`config.mk`:
```
export PLATFORM = ihp-sg13g2
export DESIGN_NAME = fetch_unit_flat
export DESIGN_NICKNAME = d
export VERILOG_FILES = /design/src/rtl/wi23_defs.sv /design/src/rtl/fetch_unit_if.sv /design/src/rtl/fetch_unit.sv /design/src/flat_wrapper.sv
export SDC_FILE = /design/constraint.sdc
export NUM_CORES = 1
export LEC_CHECK = 0
export ABC_AREA = 1
export BUFFER_PORTS_ARGS = -buffer_cell sg13g2_buf_1
export CAP_MARGIN = 20
export CORE_MARGIN = 18
export CORE_UTILIZATION = 41
export CTS_CLUSTER_DIAMETER = 80
export DETAILED_ROUTE_END_ITERATION = 12
export GPL_TIMING_DRIVEN = 0
export PLACE_DENSITY = 0.74
export SLEW_MARGIN = 20
export SYNTH_ARGS = -nofsm -noshare
export SYNTH_HDL_FRONTEND = slang
export SYNTH_SLANG_ARGS = --single-unit
```
`constraint.sdc`:
```
create_clock -name clk -period 1.9 [get_ports clk]
set_input_delay 0.38 -clock clk [delete_from_list [all_inputs] [get_ports clk]]
set_output_delay 0.38 -clock clk [all_outputs]
set_load 0.03 [all_outputs]
```
`src/rtl/wi23_defs.sv`:
```
// Shared widths for the wi23 core: instruction/PC width and instruction-memory address width.
package wi23_defs;
    localparam int unsigned PC_WIDTH   = 16;
    localparam int unsigned IMEM_DEPTH = 10;
endpackage

```
`src/rtl/fetch_unit_if.sv`:
```
// Fetch-side bus: instruction-memory port plus the fetch/decode slot handshake.
interface fetch_unit_if;
    import wi23_defs::*;

    logic [IMEM_DEPTH-1:0] imem_addr_o;
    logic [PC_WIDTH-1:0]   imem_inst_i;
    logic                  if_valid_o;
    logic                  if_ready_i;
    logic [PC_WIDTH-1:0]   if_inst_o;
    logic [PC_WIDTH-1:0]   if_pc_o;
    logic [PC_WIDTH-1:0]   if_pc_next_o;

    modport master (
        output imem_addr_o,
        input  imem_inst_i,
        output if_valid_o,
        input  if_ready_i,
        output if_inst_o,
        output if_pc_o,
        output if_pc_next_o
    );

    modport slave (
        input  imem_addr_o,
        output imem_inst_i,
        input  if_valid_o,
        output if_ready_i,
        input  if_inst_o,
        input  if_pc_o,
        input  if_pc_next_o
    );
endinterface

```
`src/rtl/fetch_unit.sv`:
```
// Instruction fetch stage: owns the PC, addresses instruction memory, fills the decode slot.
// Optional FETCH_PERF_EN adds fetch/stall performance counters.
module fetch_unit
    import wi23_defs::*;
#(
    parameter logic [PC_WIDTH-1:0] RESET_PC = '0
) (
    input  logic                clk,
    input  logic                rst_n,
    fetch_unit_if.master        bus,
    input  logic                redirect_i,
    input  logic [PC_WIDTH-1:0] redirect_pc_i,
    input  logic                halt_i
`ifdef FETCH_PERF_EN
    ,
    output logic [31:0]         perf_fetch_o,
    output logic [31:0]         perf_stall_o
`endif
);

    localparam logic [PC_WIDTH-1:0] PC_LSB_CLR = ~PC_WIDTH'(1);
    localparam logic [PC_WIDTH-1:0] PC_STEP    = PC_WIDTH'(2);

    typedef enum logic [1:0] {BOOT, RUN, HALT} state_e;

    state_e              state_q, state_d;
    logic [PC_WIDTH-1:0] pc_q, pc_d;
    logic                valid_q, valid_d;
    logic [PC_WIDTH-1:0] inst_q, inst_d;
    logic [PC_WIDTH-1:0] ipc_q, ipc_d;
    logic [PC_WIDTH-1:0] ipc_next_q, ipc_next_d;
    logic                stalled;
    logic                capture;

    always_ff @(posedge clk or negedge rst_n) begin
        if (!rst_n) begin
            state_q    <= BOOT;
            pc_q       <= RESET_PC & PC_LSB_CLR;
            valid_q    <= 1'b0;
            inst_q     <= '0;
            ipc_q      <= '0;
            ipc_next_q <= '0;
        end else begin
            state_q    <= state_d;
            pc_q       <= pc_d;
            valid_q    <= valid_d;
            inst_q     <= inst_d;
            ipc_q      <= ipc_d;
            ipc_next_q <= ipc_next_d;
        end
    end

    always_comb begin
        state_d    = state_q;
        pc_d       = pc_q;
        valid_d    = valid_q;
        inst_d     = inst_q;
        ipc_d      = ipc_q;
        ipc_next_d = ipc_next_q;
        stalled    = valid_q && !bus.if_ready_i;
        capture    = 1'b0;

        // Redirect outranks halt, stall and capture, and always resumes in RUN.
        if (redirect_i) begin
            pc_d    = redirect_pc_i & PC_LSB_CLR;
            valid_d = 1'b0;
            state_d = RUN;
        end else begin
            case (state_q)
                BOOT: state_d = RUN;
                RUN: begin
                    if (halt_i) begin
                        valid_d = 1'b0;
                        state_d = HALT;
                    end else if (!stalled) begin
                        capture = 1'b1;
                    end
                end
                HALT:    state_d = HALT;
                default: state_d = BOOT;
            endcase
        end

        if (capture) begin
            inst_d     = bus.imem_inst_i;
            ipc_d      = pc_q;
            ipc_next_d = pc_q + PC_STEP;
            valid_d    = 1'b1;
            pc_d       = pc_q + PC_STEP;
        end
    end

    // Memory samples the address on the falling edge, so it comes from the register only.
    assign bus.imem_addr_o  = pc_q[IMEM_DEPTH:1];
    assign bus.if_valid_o   = valid_q;
    assign bus.if_inst_o    = inst_q;
    assign bus.if_pc_o      = ipc_q;
    assign bus.if_pc_next_o = ipc_next_q;

`ifdef FETCH_PERF_EN
    logic [31:0] perf_fetch_q, perf_fetch_d;
    logic [31:0] perf_stall_q, perf_stall_d;

    always_ff @(posedge clk or negedge rst_n) begin
        if (!rst_n) begin
            perf_fetch_q <= '0;
            perf_stall_q <= '0;
        end else begin
            perf_fetch_q <= perf_fetch_d;
            perf_stall_q <= perf_stall_d;
        end
    end

    always_comb begin
        perf_fetch_d = perf_fetch_q;
        perf_stall_d = perf_stall_q;
        if (capture) begin
            perf_fetch_d = perf_fetch_q + 32'd1;
        end
        if (state_q == RUN && stalled) begin
            perf_stall_d = perf_stall_q + 32'd1;
        end
    end

    assign perf_fetch_o = perf_fetch_q;
    assign perf_stall_o = perf_stall_q;
`endif

endmodule

```
`src/flat_wrapper.sv`:
```
// flat-port wrapper written by rule: the top's interface ports become plain ports
module fetch_unit_flat import wi23_defs::*;
#(
    parameter logic [PC_WIDTH-1:0] RESET_PC = '0
)
  (clk, rst_n, redirect_i, redirect_pc_i, halt_i, bus_imem_addr_o, bus_imem_inst_i, bus_if_valid_o, bus_if_ready_i, bus_if_inst_o, bus_if_pc_o, bus_if_pc_next_o);
  fetch_unit_if bus_i ();
  input  logic clk;
  input  logic rst_n;
  input  logic redirect_i;
  input  logic [PC_WIDTH-1:0] redirect_pc_i;
  input  logic halt_i;
  output wire logic [$bits(bus_i.imem_addr_o)-1:0] bus_imem_addr_o;
  input wire logic [$bits(bus_i.imem_inst_i)-1:0] bus_imem_inst_i;
  output wire logic [$bits(bus_i.if_valid_o)-1:0] bus_if_valid_o;
  input wire logic [$bits(bus_i.if_ready_i)-1:0] bus_if_ready_i;
  output wire logic [$bits(bus_i.if_inst_o)-1:0] bus_if_inst_o;
  output wire logic [$bits(bus_i.if_pc_o)-1:0] bus_if_pc_o;
  output wire logic [$bits(bus_i.if_pc_next_o)-1:0] bus_if_pc_next_o;
  assign bus_imem_addr_o = bus_i.imem_addr_o;
  assign bus_i.imem_inst_i = bus_imem_inst_i;
  assign bus_if_valid_o = bus_i.if_valid_o;
  assign bus_i.if_ready_i = bus_if_ready_i;
  assign bus_if_inst_o = bus_i.if_inst_o;
  assign bus_if_pc_o = bus_i.if_pc_o;
  assign bus_if_pc_next_o = bus_i.if_pc_next_o;
  fetch_unit #(.RESET_PC(RESET_PC)) u_core (.clk(clk), .rst_n(rst_n), .bus(bus_i), .redirect_i(redirect_i), .redirect_pc_i(redirect_pc_i), .halt_i(halt_i));
endmodule
```
# Word level (Yosys, flattened, before mapping)
# Cells that the tools add are included.
[totals]
output_inout_bits = 59
word_cells = 30
ff_bits = 67
[op_classes]
n_addsub = 1
n_eq_ne = 3
n_reduce_logical = 7
muxes = 13
[ops]
columns = ["operator", "n"]
rows = [
  ["two-way mux 16 bit", 2],
  ["adder 16 x 2 -> 16 bit (second input constant)", 1],
  ["two-way mux 1 bit", 8],
  ["one-hot mux 2 bit (3 select lines)", 1],
  ["nonzero test 3 bit", 2],
  ["two-way mux 2 bit", 2],
  ["!= test 3 bit (second input constant)", 1],
  ["equality test 2 x 1 -> 1 bit (second input constant)", 1],
  ["equality test 2 bit (second input constant)", 1],
  ["logical NOT 2 bit", 1],
  ["AND reduction 2 bit", 1],
  ["nonzero test 2 bit", 1],
  ["logical AND 1 bit", 1],
  ["logical NOT 1 bit", 1],
]

# Logic depth before layout (Yosys ltp)
[depth]
ltp_word = 8
ltp_mapped = 10

# Worst setup path after synthesis
# No wires, ideal clock.
[synth_timing]
path_type = "reg-to-reg"
from = "register u_core.pc_q[1]"
to = "register u_core.pc_q[14]"
period_less_slack_ns = 1.360
n_path_buf = 0
required_time_ns = 1.772
stages_incl_launch_ff = 11
arrival_time_ns = 1.231
setup_slack_ns = 0.540
setup_ns = 0.128
cell_sequence = "dfrbpq_1 -> nand2_2 -> nor3_2 -> nand4_1 -> nor3_2 -> nand3_1 -> nor3_2 -> inv_1 -> nand2_1 -> nand3_1 -> a22oi_1"
[synth_via]
elab_chain_len = 2
[synth_rtl]
columns = ["item", "line", "source"]
rows = [
  ["from (decl)", "fetch_unit.sv:27", "logic [PC_WIDTH-1:0] pc_q, pc_d;"],
  ["from (signal assigned)", "fetch_unit.sv:38", "pc_q <= RESET_PC & PC_LSB_CLR;"],
  ["from (signal assigned)", "fetch_unit.sv:45", "pc_q <= pc_d;"],
  ["adder 16 x 2 -> 16 bit", "fetch_unit.sv:89", "pc_d = pc_q + PC_STEP;"],
  ["two-way mux 16 bit", "fetch_unit.sv:84", "if (capture) begin"],
]
# Every way passes these cells.
# A chain may end at the register's enable or synchronous reset.

# Final worst setup path
# Same ends and word-level chain as after synthesis.

==> reports/qor.txt <==
Relative slew slack - 0.899
Slew Limit Fails - 0
Metal3 routed WL - 5230 µm
CORE AREA - 0.0116 mm²
Clk buf depth - 2
Hold Fails Final Rpt - 0
# fillers - 666
Vias per std cell - 5.48
Worst skew pair latency - 330 ps
R2R Path Start - u_core.pc_q[1]
Worst r2r dst - u_core.pc_q[14]
Die height - 146 µm
Slowest cell on crit path - nand4_1
Least-Margin Pin Slew - 254 ps
Area grow syn2layout - 24.8%
Static Leakage - 368 nW
Post-Layout Cell Count - 407
Hold depth - 2
Final HPWL DP - 8900 µm
Die Area - 0.0213 mm²
CP required - 2100 ps
Worst path bufs/invs - 1
CTS Hold Bufs - 0
Area occupied by multi-input gates - 0.00144 mm²
Critical-path cell list - nand2_2, nor3_2, nand4_1, nor3_2, nand3_1, nor3_2, inv_1, nand2_1, nand3_1, a22oi_1
Metal4 routed WL - 198 µm
Pin count of the biggest net entering global routing - 17
Placed cell count - 390
Die width - 146 µm
WL/cell - 27.0 µm
# DRC - 0
Yosys top cell area share - 0.631
Slowest Stage Delay on Critical Path - 260 ps
Max Fclk - 605 MHz
Total setup buffers inserted after CTS - 0
Peak VDD IR - 7.33 mV
Pwr/cell area - 668 mW/mm²
Overall Global Routing Usage - 0.0731
Post-Syn Area - 0.00497 mm²
Initial Util - 0.429
Placer Congestion - 0.535
Outcome - finished with violations
Drt first-iter violations - 109
Sequential fraction of the synthesis area - 0.631
Max_cap viols - 0
Setup violations, final - 0
CP top delay family - simple AND/OR/NAND/NOR gates
Crit path DAT - 1860 ps
CTS tree - built
Clk_skew - 4.51 ps
Ports - 96
Share of layout cells above drive strength 1 - 0.0590
Worst Reg2Reg Path Length in Cells - 10
Violated checks - max-fanout violations
Crit. End Element - flip-flop
Router iterations before antenna repair - 4
Antenna violations before repair - 0
Metal2 Wirelength - 5560 µm
Vias in the first global route - 2461
Reg area - 0.00314 mm²
Tap Cells - 0
Hold Crit Class - in -> reg
Clk sinks - 64
Cell accounting for the most synthesized area - dfrbpq_1
Post-Synthesis Cells - 274
Pins over their fanout limit - 1
Final wirelength - 11000 µm
Hold_sp - bus_imem_inst_i[13]
Pre-CTS WS - 213 ps
Number of port buffers - 92
Setup ws final - 248 ps
Final nets - 446
Grt ovf - 0
Most common cell after layout, fill and taps aside - buf_1
Unrepaired setup endpoints after global routing - no
Largest fanout on the critical path - 4
Most used cell, CP - nor3_2
Most frequent cells in the layout - buf_1, dfrbpq_1, nand2_1
Critical Path Start Type - flip-flop
TritonCTS Buffers - 17
# diodes - 0
Routed Antenna Nets - 0
CTS clock-pin slew for the worst setup and hold paths - 30 ps
Hold EP - u_core.bus.if_inst_o[13]
# rows - 28
Avg Cell Area, Syn - 18.1 µm²
Yosys warning count - 1
Main area contributors after synthesis - dfrbpq_1, o21ai_1, mux2_1, nand2_1, inv_1
Yosys reg bits - 64
Global-route wire length before repair - 16900 µm
H-Tree Depth - 4
Tcrit/Tclk final - 0.870
Reg2reg setup slack - 250 ps
DR vias - 2232
Cts repair resizes - 0
Clk root buf - buf_4
Min cycle time layout - 1650 ps
Crit Path Class - reg -> reg
Synth cell types - 19
-- cell families after synthesis --
logic type / synth area share
AND/OR/NAND/NOR: 0.122
flip-flops: 0.631
buffers and inverters: 0.0778
AO/OA/AOI/OAI: 0.109
multiplexers: 0.0584
other: 0.00146
-- synth_stat cells --
cell	number
tielo	1
nor3_1	1
a21oi_1	7
nand4_1	1
nand2_2	2
nor2_1	6
mux2_1	16
inv_1	39
dfrbpq_1	64
buf_1	22
a21o_1	1
inv_2	2
nand2b_1	2
nor2b_1	1
nor3_2	3
nand3_1	17
a22oi_1	12
o21ai_1	37
nand2_1	40
-- where the power goes --
| part | internal, mW | switching (mW) |
|---|---|---|
| Sequential | 2.23 | 0.111 |
| Clock | 0.633 | 0.360 |
| Combinational | 0.253 | 0.553 |
| Total | 3.12 | 1.02 |
-- metrics by stage --
stage | setup TNS (ps) | util | hold WS, ps | power (mW) | instance area (µm²)
2_1_floorplan | 0 | - | 257 | 2.87 | 4980
3_3_place_gp | -12600 | 0.487 | 270 | 3.15 | 5640
3_5_place_dp | 0 | 0.502 | 274 | 3.18 | 5810
4_1_cts | 0 | 0.535 | 223 | 4.19 | 6200
5_1_grt | 0 | 0.535 | 203 | 4.33 | 6200
6_report | 0 | 0.535 | 235 | 4.15 | 6200
-- worst register-to-register path, delay by kind of cell (launching register included) --
family | cells | stage delay [ps]
AND/OR/NAND/NOR | 8 | 1130
AO/OA/AOI/OAI | 1 | 90
buffers and inverters | 1 | 70
flip-flops | 1 | 220
-- metal layers --
| layer | vias up | part of all wire | track usage |
|---|---|---|---|
| Metal5 | - | 0 | 0 |
| Metal4 | 0 | 0.018 | 0 |
| Metal3 | 31 | 0.48 | 0.123 |
| Metal2 | 995 | 0.51 | 0.176 |
| Metal1 | 1206 | - | - |
-- final cells by class --
class	instances	area share
plain buffers	22	0.0257
clock buffers	17	0.0632
inverters	41	0.0366
multi-input cells	146	0.232
flip-flops and latches	64	0.506
tie cells	2	0.00234
repair buffers	115	0.135
-- how the worst max path moves through the flow --
stage / startpoint / to / slack (ps) / cells past startpoint
3_5_place_dp: bus_if_ready_i / u_core.bus.if_inst_o[2] / 210 / 9
6_report: u_core.pc_q[1] / u_core.pc_q[14] / 250 / 10
3_3_place_gp: rst_n / u_core.bus.if_pc_o[4] / -210 / 1
4_1_cts: u_core.pc_q[1] / u_core.pc_q[14] / 270 / 10
5_1_grt: u_core.pc_q[1] / u_core.bus.if_pc_next_o[15] / 50 / 10
2_1_floorplan: u_core.pc_q[1] / u_core.pc_q[14] / 540 / 10
-- flip-flops by register name, summed over array words and instances, names as in the netlist --
signal / count
u_core.bus.if_inst_o: 16
u_core.bus.if_pc_next_o: 15
u_core.bus.if_pc_o: 15
u_core.bus.if_valid_o: 1
u_core.pc_q: 15
u_core.state_q: 2
Power figures use the tool's default switching activity.
